### config.mk
export PLATFORM = asap7
export DESIGN_NAME = gray_seq_ctrl
export DESIGN_NICKNAME = d
export VERILOG_FILES = /design/src/rtl/gray_seq_ctrl.sv
export SDC_FILE = /design/constraint.sdc
export NUM_CORES = 1
export LEC_CHECK = 0
export BUFFER_PORTS_ARGS = -buffer_cell BUFx2_ASAP7_75t_R
export CAP_MARGIN = 20
export CORE_MARGIN = 3
export CORE_UTILIZATION = 30
export CORNER = WC
export CTS_CLUSTER_DIAMETER = 8
export DETAILED_ROUTE_END_ITERATION = 8
export GPL_TIMING_DRIVEN = 0
export MAX_ROUTING_LAYER = M5
export SKIP_CTS_REPAIR_TIMING = 1
export SYNTH_ARGS = -nofsm -noshare
export SYNTH_HDL_FRONTEND = slang
export SYNTH_SLANG_ARGS = --single-unit
### constraint.sdc
# times in ps, capacitances in fF
create_clock -name clk -period 900 [get_ports clk]
set_input_delay 180 -clock clk [delete_from_list [all_inputs] [get_ports clk]]
set_output_delay 180 -clock clk [all_outputs]
set_load 0.5 [all_outputs]
### src/rtl/gray_seq_ctrl.sv
// Command-driven gray-coded position sequencer: accepts a move (direction, step count)
// and steps a binary position once every DWELL+1 cycles, publishing its gray encoding.
module gray_seq_ctrl #(
    parameter int unsigned WIDTH = 4,
    parameter int unsigned DWELL = 2
) (
    input  logic             clk,
    input  logic             rst_,
    input  logic             cmd_valid,
    output logic             cmd_ready,
    input  logic             cmd_dir,
    input  logic [WIDTH-1:0] cmd_steps,
    input  logic             abort,
    output logic [WIDTH-1:0] bin_out,
    output logic [WIDTH-1:0] gray_out,
    output logic             step_strobe,
    output logic             busy,
    output logic             done,
    output logic             aborted
);

    localparam int unsigned DW = 8;
    localparam logic [DW-1:0] DWELL_V = DW'(DWELL);

    typedef enum logic [1:0] {
        S_IDLE,
        S_STEP,
        S_WAIT,
        S_DONE
    } state_e;

    state_e           state_q, state_d;
    logic [WIDTH-1:0] bin_q, bin_d;
    logic [WIDTH-1:0] gray_q, gray_d;
    logic [WIDTH-1:0] rem_q, rem_d;
    logic [DW-1:0]    dwell_q, dwell_d;
    logic             dir_q, dir_d;
    logic             strobe_q, strobe_d;
    logic             done_q, done_d;
    logic             aborted_q, aborted_d;
    logic             busy_q, busy_d;
    logic             ready_q, ready_d;

    // Next-state, datapath and registered-output decode
    always_comb begin
        state_d   = state_q;
        bin_d     = bin_q;
        rem_d     = rem_q;
        dwell_d   = dwell_q;
        dir_d     = dir_q;
        strobe_d  = 1'b0;
        aborted_d = aborted_q;

        case (state_q)
            S_IDLE: begin
                if (cmd_valid) begin
                    dir_d     = cmd_dir;
                    rem_d     = cmd_steps;
                    aborted_d = 1'b0;
                    state_d   = (cmd_steps == '0) ? S_DONE : S_STEP;
                end
            end
            S_STEP: begin
                if (abort) begin
                    aborted_d = 1'b1;
                    state_d   = S_DONE;
                end else begin
                    bin_d    = dir_q ? (bin_q + WIDTH'(1)) : (bin_q - WIDTH'(1));
                    rem_d    = rem_q - WIDTH'(1);
                    strobe_d = 1'b1;
                    if (rem_d == '0) begin
                        state_d = S_DONE;
                    end else if (DWELL_V == '0) begin
                        state_d = S_STEP;
                    end else begin
                        dwell_d = DWELL_V;
                        state_d = S_WAIT;
                    end
                end
            end
            S_WAIT: begin
                if (abort) begin
                    aborted_d = 1'b1;
                    state_d   = S_DONE;
                end else if (dwell_q <= DW'(1)) begin
                    dwell_d = '0;
                    state_d = S_STEP;
                end else begin
                    dwell_d = dwell_q - DW'(1);
                end
            end
            S_DONE: begin
                state_d = S_IDLE;
            end
            default: begin
                state_d = S_IDLE;
            end
        endcase

        gray_d  = bin_d ^ (bin_d >> 1);
        done_d  = (state_d == S_DONE);
        busy_d  = (state_d != S_IDLE);
        ready_d = (state_d == S_IDLE);
    end

    always_ff @(posedge clk) begin
        if (rst_) begin
            state_q   <= S_IDLE;
            bin_q     <= '0;
            gray_q    <= '0;
            rem_q     <= '0;
            dwell_q   <= '0;
            dir_q     <= 1'b0;
            strobe_q  <= 1'b0;
            done_q    <= 1'b0;
            aborted_q <= 1'b0;
            busy_q    <= 1'b0;
            ready_q   <= 1'b1;
        end else begin
            state_q   <= state_d;
            bin_q     <= bin_d;
            gray_q    <= gray_d;
            rem_q     <= rem_d;
            dwell_q   <= dwell_d;
            dir_q     <= dir_d;
            strobe_q  <= strobe_d;
            done_q    <= done_d;
            aborted_q <= aborted_d;
            busy_q    <= busy_d;
            ready_q   <= ready_d;
        end
    end

    assign cmd_ready   = ready_q;
    assign bin_out     = bin_q;
    assign gray_out    = gray_q;
    assign step_strobe = strobe_q;
    assign busy        = busy_q;
    assign done        = done_q;
    assign aborted     = aborted_q;

endmodule
==> results.py, run 1 <==
metrics = {
    "run_status": {
        "status": "finished clean",
    },
    "logic_synthesis": {
        "synth_comb_area_leader": "simple AND/OR/NAND/NOR gates",
        "synthDistinctLibCells": 38,
        "syn_inst": 176,
        "yosys.area_share.simple_pct": 26.7,
        "synth_area_per_cell_um2": 0.126,
        "synth_fp_nets": 186,
        "synth-xor-area-share_pct": 4.35,
        "yosysSeqAreaShare_pct": 35.6,
        "synth_compound_area_share_pct": 23.1,
        "synth_area_um2": 22.1,
        "synth_fa_ha_area_share_pct": 0.922,
        "ys_warn_count": 1,
        "ys_ff_latch": 27,
    },
    "place": {
        "gp_congestion": 0.543,
        "dpl_cell_area_um2": 25.3,
        "numPortBuffers": 20,
        "hpwl_um": 326,
    },
    "detailed_routing": {
        "ant_nets": 0,
        "first_pass_iters": 4,
        "drc": 0,
        "dr_total_vias": 1478,
        "wl_um": 412,
        "drt_iter0_markers": 47,
        "avgRoutedWirePerCell_um": 1.58,
        "routed_via_density": 5.68,
    },
    "sta": {
        "relSlewSlack_pct": 69.2,
        "period_minus_slack_ps": 453,
        "hold_viol": 0,
        "period_share_pct": 50.3,
        "drv_slew": 0,
        "worstMarginPinSlew_ps": 98.5,
        "final.setup.tns_ps": 0,
        "setup_viol": 0,
        "skew_ps": 8.55,
        "fmax_mhz": 2210,
        "rsz0062_at_grt": "false",
    },
    "critical_path": {
        "end_kind": "output pin",
        "rrSetupSlack_ps": 464,
        "cp.required_ps": 720,
        "r2r_end": "gray_out[1]",
        "critPathSlowestCell": "DFFHQNx1",
        "reg2regPathDepth": 7,
        "crit_chain": "INVx1, BUFx2",
        "critical_path_arrival_ps": 273,
        "crit_family": "flip-flops",
        "cpPeakStageDelay_ps": 112,
        "timing.critical_path.buf_inv": 2,
        "start_kind": "flop",
        "path_max_fanout": 4,
        "reg2reg_from": "bin_out[0]",
        "crit_type": "flop to output pin",
    },
    "floorplan": {
        "core_um2": 69.1,
        "dieHeight_um": 14.6,
        "rows": 30,
        "io_pins": 22,
        "start_util_pct": 32.0,
        "dieArea_um2": 213,
        "fp.dieW_um": 14.6,
    },
    "hold_path": {
        "min_to": "dwell_q[3]",
        "worstHoldPathCells": 1,
        "hp-start": "dwell_q[3]",
        "hp-class": "flop to flop",
    },
    "cts": {
        "cts_buffer_depth": 2,
        "cts_root_buf": "BUFx2",
        "cts_buffers": 3,
        "htreeDepth": 1,
        "clock-sinks": 27,
        "insertion_delay_ps": 75,
        "cts_tree": "done",
        "clk_pin_slew_ps": 67,
    },
    "global_route": {
        "grt_pass1_wl_um": 652,
        "grtUsageTotal_pct": 3.08,
        "grt_pass1_vias": 1330,
        "grt_overflow": 0,
        "grt_max_degree": 15,
    },
    "final_layout": {
        "diodes": 0,
        "layout-drive-gt1-share_pct": 36.0,
        "area_growth_pct": 15.8,
        "nNetsFinal": 211,
        "fin_area_um2": 25.6,
    },
    "power": {
        "leakage_nw": 312,
        "power_density_nw_per_um2": 3720,
        "max-vdd-ir-drop_v": 0.000713,
        "power_uw": 95.3,
    },
    "run": {
        "cap_violations": 0,
    },
}
flip-flops by register name, indices dropped and copies added (netlist names):
signal / flops
dir_q: 1
cmd_ready: 1
aborted: 1
gray_out: 3
state_q: 2
busy: 1
rem_q: 4
step_strobe: 1
bin_out: 4
dwell_q: 8
done: 1
worst max-delay path by stage:
stage / cells past startpoint / from / end
after floorplan: 5 / abort / gray_out[1]
after global placement: 6 / abort / gray_out[1]
after detailed placement: 6 / abort / gray_out[1]
after CTS: 2 / bin_out[0] / bin_out[0]
after global routing: 2 / bin_out[0] / bin_out[0]
final: 2 / bin_out[0] / bin_out[0]
Yosys cell counts (all sizes together):
| master | number | area share, % |
|---|---|---|
| OA21 | 6 | 2.8 |
| AND2 | 11 | 4.6 |
| BUF | 9 | 3.8 |
| FA | 1 | 0.92 |
| AO32 | 1 | 0.53 |
| AOI211 | 2 | 1.6 |
| OR3 | 6 | 2.4 |
| AND3 | 10 | 4.0 |
| AO31 | 1 | 1.1 |
| AND4 | 8 | 3.8 |
| OR4 | 2 | 0.99 |
| NOR2 | 9 | 3.8 |
| AO211 | 1 | 1.1 |
| AO221 | 1 | 0.66 |
| NAND2 | 10 | 4.0 |
| AOI21 | 6 | 3.2 |
| DFFHQN | 27 | 36 |
| OR5 | 3 | 1.6 |
| XNOR2 | 5 | 3.6 |
| OAI22 | 1 | 0.66 |
| AO22 | 1 | 0.59 |
| OA211 | 4 | 2.1 |
| OR2 | 2 | 0.79 |
| INV | 27 | 5.7 |
| OAI21 | 7 | 3.7 |
| XOR2 | 1 | 0.72 |
| AO21 | 13 | 5.2 |
| NAND3 | 1 | 0.72 |
worst reg2reg max path, delay by kind of cell (launching register included):
kind	cells	stage delay, ps
buffers and inverters	1	47
adders and majority gates	1	37
DFF	1	112
xor gates and xnor gates	3	158
and+or+nand+nor	2	62
final cells by class:
type | instances | area [um^2]
inverters | 27 | 1.25
multi-input cells | 113 | 12.2
clock buffers | 4 | 0.292
well taps | 60 | 1.75
plain buffers | 9 | 0.831
fillers | 340 | 43.5
repair buffers | 20 | 1.46
flip-flops and latches | 27 | 7.87
metal layers:
metal	vias up	global-route usage [%]	routed length, um
M7	-	-	0
M6	0	-	0
M5	0	1.52	28
M4	9	0.833	29
M3	60	3.65	165
M2	768	5.71	188
M1	641	-	-
power by group:
group / switching [mW] / internal (mW)
logic: 0.0211 / 0.0227
clock network: 0.00786 / 0.00354
registers: 0.00378 / 0.0361
total: 0.0327 / 0.0623
metrics by stage:
| stage | util, % | setup WS [ps] | hold WS (ps) | instances |
|---|---|---|---|---|
| after CTS | 37.1 | 439 | 82.8 | 260 |
| after floorplan | - | 480 | 79.5 | 176 |
| after detailed placement | 36.7 | 423 | 83.2 | 256 |
| after global placement | 36.7 | 423 | 83.8 | 256 |
| after global routing | 37.1 | 425 | 86.8 | 260 |
| final | 37.1 | 447 | 83.1 | 260 |
cells by family after synthesis:
kind of cell / Yosys count
xor+xnor: 6
compound gates: 44
simple gates: 62
fa+ha+maj: 1
flops: 27
buf+inv: 36
cells in the final DEF, fill, tap and decap left out, types with 3 or more instances in the layout:
master / count
AND3x1: 9
BUFx2: 29
OAI21x1: 7
XNOR2x2: 5
NAND2x1: 10
AO21x1: 12
AND2x2: 10
AND4x1: 6
OR3x1: 6
OR5x1: 3
OA211x2: 4
INVx1: 25
AOI21x1: 6
NOR2x1: 8
DFFHQNx1: 27
OA21x2: 6
No activity file was read; power rests on OpenSTA's default activity.
==> inputs of run 2 (changes only) <==
ABC_AREA = 1   (was not set)
clock period = 388 ps   (was 900 ps; I/O delays follow)
==> run 2 against run 1 <==
  * Synthesized cell count grew 14%
  * Largest power group unchanged
  * Die area grew 8.6%
  * Highest routed layer unchanged
  * Flip-flop and latch count is the same
  * Critical path type is now flop to flop
==> results.py, run 2 <==
metrics = {
    "place": {
        "hpwl_um": 366,
        "gp_congestion": 0.559,
        "dpl_cell_area_um2": 28.8,
        "numPortBuffers": 20,
        "placedCellCount": 286,
    },
    "sta": {
        "skew_ps": 8.10,
        "rsz0062_at_grt": "true",
        "fmax_mhz": 2610,
        "period_share_pct": 98.9,
        "period_minus_slack_ps": 384,
        "worstMarginPinSlew_ps": 113,
        "hold_slack_ps": 24.2,
        "setup_viol": 0,
        "hold_viol": 0,
        "drv_slew": 0,
        "relSlewSlack_pct": 64.6,
    },
    "floorplan": {
        "io_pins": 22,
        "start_util_pct": 31.2,
        "rows": 33,
        "core_um2": 81.3,
        "dieHeight_um": 15.2,
        "fp.dieW_um": 15.2,
        "dieArea_um2": 231,
    },
    "final_layout": {
        "area_growth_pct": 19.7,
        "diodes": 0,
        "fin_area_um2": 30.4,
        "largest_register_ffs": 8,
        "most-common-layout-cells": "39 x BUFx2, 27 x NOR2x1, 27 x DFFHQNx1",
        "layout-drive-gt1-share_pct": 40.2,
        "nNetsFinal": 250,
        "final_cells": 305,
        "max_flop_register": "dwell_q",
        "final_common_cell": "BUFx2",
    },
    "cts": {
        "insertion_delay_ps": 77,
        "htreeDepth": 1,
        "clock-sinks": 27,
        "cts_buffers": 3,
        "cts_tree": "done",
        "cts_root_buf": "BUFx2",
        "cts_buffer_depth": 2,
        "clk_pin_slew_ps": 72,
    },
    "detailed_routing": {
        "wl_m3_um": 193,
        "route.m4.wl_um": 17,
        "drc": 0,
        "avgRoutedWirePerCell_um": 1.46,
        "drt_iter0_markers": 42,
        "wl_m2_um": 214,
        "wl_um": 446,
        "first_pass_iters": 2,
        "routed_via_density": 5.13,
        "dr_total_vias": 1566,
        "ant_nets": 0,
    },
    "logic_synthesis": {
        "synthTopCellsByCount": "27 x DFFHQNx1, 27 x NOR2x1, 25 x INVx1, 20 x NAND2x1, 17 x AOI21x1",
        "ys_ff_latch": 27,
        "synthTopCellsByArea": "DFFHQNx1 31%, NOR2x1 9.3%, AOI21x1 7.8%",
        "yosysTopAreaCellShare_pct": 31.0,
        "syn_inst": 200,
        "synth-async-reset-ratio_pct": 0,
        "synthDistinctLibCells": 30,
        "yosysTopAreaCell": "DFFHQNx1",
        "yosysSeqAreaShare_pct": 31.0,
        "synth_fp_nets": 210,
        "synth_area_um2": 25.4,
        "synth_ff_type": "DFFHQNx1",
        "synth_area_per_cell_um2": 0.127,
        "ys_warn_count": 1,
    },
    "global_route": {
        "grt_max_degree": 16,
        "grt_pass1_vias": 1483,
        "grtUsageTotal_pct": 3.13,
        "grt_pass1_wl_um": 726,
        "grt_overflow": 0,
    },
    "power": {
        "max-vdd-ir-drop_v": 0.00202,
        "power_density_nw_per_um2": 8380,
        "leakage_nw": 370,
    },
    "critical_path": {
        "crit_type": "flop to flop",
        "start_kind": "flop",
        "cp.required_ps": 452,
        "end_kind": "flop",
        "critical_path_arrival_ps": 447,
        "path_max_fanout": 3,
    },
    "run": {
        "cap_violations": 0,
    },
    "hold_path": {
        "hp-class": "primary input to flop",
    },
    "run_status": {
        "status": "finished clean",
    },
}
[run 2: cells by family after synthesis]
group	count (synthesis)	share of synthesized area, %
simple gates	79	33.6
flops	27	31.0
buf+inv	37	9.53
fa+ha+maj	1	0.804
compound gates	51	21.9
xor+xnor	5	3.16
[run 2: layout make-up]
class	instances	area [um^2]
Buffer	6	0.846
Clock buffer	4	0.423
Fill cell	412	50.9
Inverter	31	1.62
Multi-Input combinational cell	136	15.2
Sequential cell	27	7.87
Tap cell	66	1.92
Timing Repair Buffer	35	2.57
[run 2: metal layers]
layer / share of wire (%) / vias to the layer above / GRT usage [%]
M1: - / 700 / -
M2: 48 / 821 / 5.78
M3: 43 / 32 / 4.24
M6: 0 / 0 / -
M5: 4.7 / 0 / 1.18
M4: 3.8 / 13 / 0.579
M7: 0 / - / -
[run 2: power by group]
part,internal (mW),switching (mW),total (mW)
sequential,0.0843,0.00895,0.0934
combinational,0.0593,0.0677,0.127
clock,0.0148,0.0194,0.0342
total,0.158,0.0961,0.255
[run 2: path summary, 6_finish.rpt]
kind	start	slack, ps	endpoint	cells past startpoint
setup / recovery	bin_out[0]	4	gray_out[1]	8
hold / removal	rst_	24	bin_out[2]	2
setup reg to reg	bin_out[0]	4	gray_out[1]	8
hold reg to reg	dwell_q[7]	102	dwell_q[7]	2
[run 2: worst max-delay path, cell delays in order (launching register included)]
cell	delay (ps)
DFFHQNx1	104
INVx2	23
FAx1	38
XNOR2x2	74
INVx2	15
OAI21x1	22
NAND2x2	34
XOR2x2	47
NOR2x1	14
[run 2: metrics by stage]
stage	TNS [ps]	power [mW]	setup WS [ps]	utilization, %
2_1_floorplan	0	0.200	1.31	-
3_3_place_gp	-9.22	0.218	-9.22	35.4
3_5_place_dp	-10.8	0.218	-10.8	35.4
4_1_cts	-17.6	0.250	-17.6	36.0
5_1_grt	-15.0	0.267	-8.03	37.4
6_report	0	0.255	4.26	37.4
==> inputs of run 3 (changes only) <==
CORE_UTILIZATION = 53   (was 30)
PLACE_DENSITY = 0.78   (was not set)
==> run 3 against run 2 <==
  * The run now ends with setup timing unresolved
  * Maximum frequency is 6.3% lower
  * Cell area down 5.5%
  * Flip-flop and latch count stayed put
==> results.py, run 3 (synthesis results as in run 2) <==
metrics = {
    "power": {
        "p_sw_uw": 95.1,
        "combPwrFrac_pct": 50.4,
        "clkPwrFrac_pct": 11.1,
        "p_sw_share_pct": 39.1,
        "max-vdd-ir-drop_v": 0.00199,
        "power_frac_seq_pct": 38.5,
        "power_uw": 243,
        "leakage_nw": 347,
        "power_density_nw_per_um2": 8450,
        "p_int_uw": 148,
    },
    "critical_path": {
        "reg2reg_from": "bin_out[1]",
        "critPathSlowestCell": "DFFHQNx1",
        "reg2regPathDepth": 8,
        "critical_path_arrival_ps": 465,
        "start_kind": "flop",
        "rrSetupSlack_ps": -22,
        "r2r_end": "gray_out[1]",
        "cpPeakStageDelay_ps": 111,
        "path_max_fanout": 3,
        "cp_common_cell": "INVx2",
        "end_kind": "flop",
        "crit_type": "flop to flop",
        "crit_chain": "INVx2, FAx1, XNOR2x2, INVx2, OAI21x1, NAND2x2, XOR2x2, NOR2x1",
        "cp.required_ps": 443,
    },
    "cts": {
        "cts_buffer_depth": 2,
        "htreeDepth": 1,
        "clock-sinks": 27,
        "cts_buffers": 3,
        "insertion_delay_ps": 77,
        "clk_pin_slew_ps": 70,
        "cts_tree": "done",
        "cts_root_buf": "BUFx2",
    },
    "global_route": {
        "grt_overflow": 0,
        "grtUsageTotal_pct": 4.32,
        "grt_pass1_vias": 1524,
        "grt_max_degree": 15,
        "grt_pass1_wl_um": 721,
    },
    "sta": {
        "relSlewSlack_pct": 65.6,
        "worstMarginPinSlew_ps": 110,
        "fmax_mhz": 2440,
        "final.setup.tns_ps": -43.1,
        "period_share_pct": 106,
        "setup_viol": 2,
        "hold_slack_ps": 23.0,
        "period_minus_slack_ps": 410,
        "drv_slew": 0,
        "rsz0062_at_grt": "true",
        "skew_ps": 8.92,
        "hold_viol": 0,
        "fin_ws_ps": -21.6,
    },
    "floorplan": {
        "fp.dieW_um": 12.9,
        "start_util_pct": 57.2,
        "rows": 24,
        "dieArea_um2": 167,
        "io_pins": 22,
        "dieHeight_um": 12.9,
        "core_um2": 44.4,
    },
    "detailed_routing": {
        "ant_nets": 0,
        "first_pass_iters": 3,
        "routed_via_density": 5.99,
        "wl_um": 434,
        "drt_iter0_markers": 16,
        "avgRoutedWirePerCell_um": 1.58,
        "dr_total_vias": 1640,
        "drc": 0,
    },
    "hold_path": {
        "worstHoldPathCells": 2,
        "hp-class": "primary input to flop",
        "min_to": "dir_q",
        "hp-start": "cmd_dir",
    },
    "run": {
        "cap_violations": 0,
    },
    "place": {
        "numPortBuffers": 20,
        "hpwl_um": 365,
        "gp_congestion": 0.527,
    },
    "final_layout": {
        "max_flop_register": "dwell_q",
        "fin_util_pct": 64.7,
        "most-common-layout-cells": "27 x NOR2x1, 27 x BUFx2, 27 x DFFHQNx1",
        "largest_register_ffs": 8,
        "layout-drive-gt1-share_pct": 36.3,
        "area_growth_pct": 13.2,
        "diodes": 0,
        "nNetsFinal": 237,
    },
    "run_status": {
        "status": "finished with violations",
        "violations": "setup timing",
    },
}
## run 3: changes by cell type in the layout (fill, tap and decap cells not counted)
cell     before  now
BUFx10        1    0
BUFx2        39   27
NAND2x1      19   20
NAND2x2       9    8
## run 3: worst max-delay path, delay by kind of cell, from the launching register on
kind | cells | cell delay (ps)
XOR/XNOR | 2 | 121
AO/OA/AOI/OAI | 1 | 22
buffers and inverters | 2 | 44
flip-flops | 1 | 111
adder cells (fa/ha/maj) | 1 | 42
AND/OR/NAND/NOR | 2 | 46
## run 3: worst max-delay path by stage
stage	from	end	slack, ps	cells after the start
finish	bin_out[1]	gray_out[1]	-22	8
global route	bin_out[1]	gray_out[2]	-39	9
CTS	bin_out[0]	gray_out[1]	-32	8
detailed placement	bin_out[0]	gray_out[1]	-17	8
global placement	bin_out[0]	gray_out[1]	-7	8
floorplan	bin_out[1]	gray_out[1]	1	8
## run 3: final cells by class
type                       instances  area (um^2)
multi-input combinational        136         15.1
fill                             247         15.7
tap                               48         1.40
timing repair buffer              22         1.62
clock buffer                       4        0.292
buffer                             6        0.846
inverter                          31         1.62
sequential                        27         7.87
## run 3: metrics by stage
stage	setup WS (ps)	instances	area, um^2
after floorplan	1.31	200	25.4
after global placement	-6.59	268	28.3
after detailed placement	-17.3	268	28.3
after CTS	-31.9	272	28.6
after global routing	-38.9	274	28.8
final	-21.6	274	28.8
## run 3: per-layer routing
layer	wire length (um)	share of wire (%)	GRT usage (%)
M7	0	0	-
M6	0	0	-
M5	8	1.8	0.632
M4	35	8.1	1.87
M3	205	47	6.47
M2	185	43	7.15
## run 3: power groups by stage
stage                     combinational [mW]  clock [mW]  sequential, mW
after floorplan                        0.104           0          0.0956
after CTS                              0.122      0.0271          0.0937
after detailed placement               0.122           0          0.0965
after global routing                   0.130      0.0289          0.0944
after global placement                 0.119           0          0.0964
final                                  0.123      0.0270          0.0935
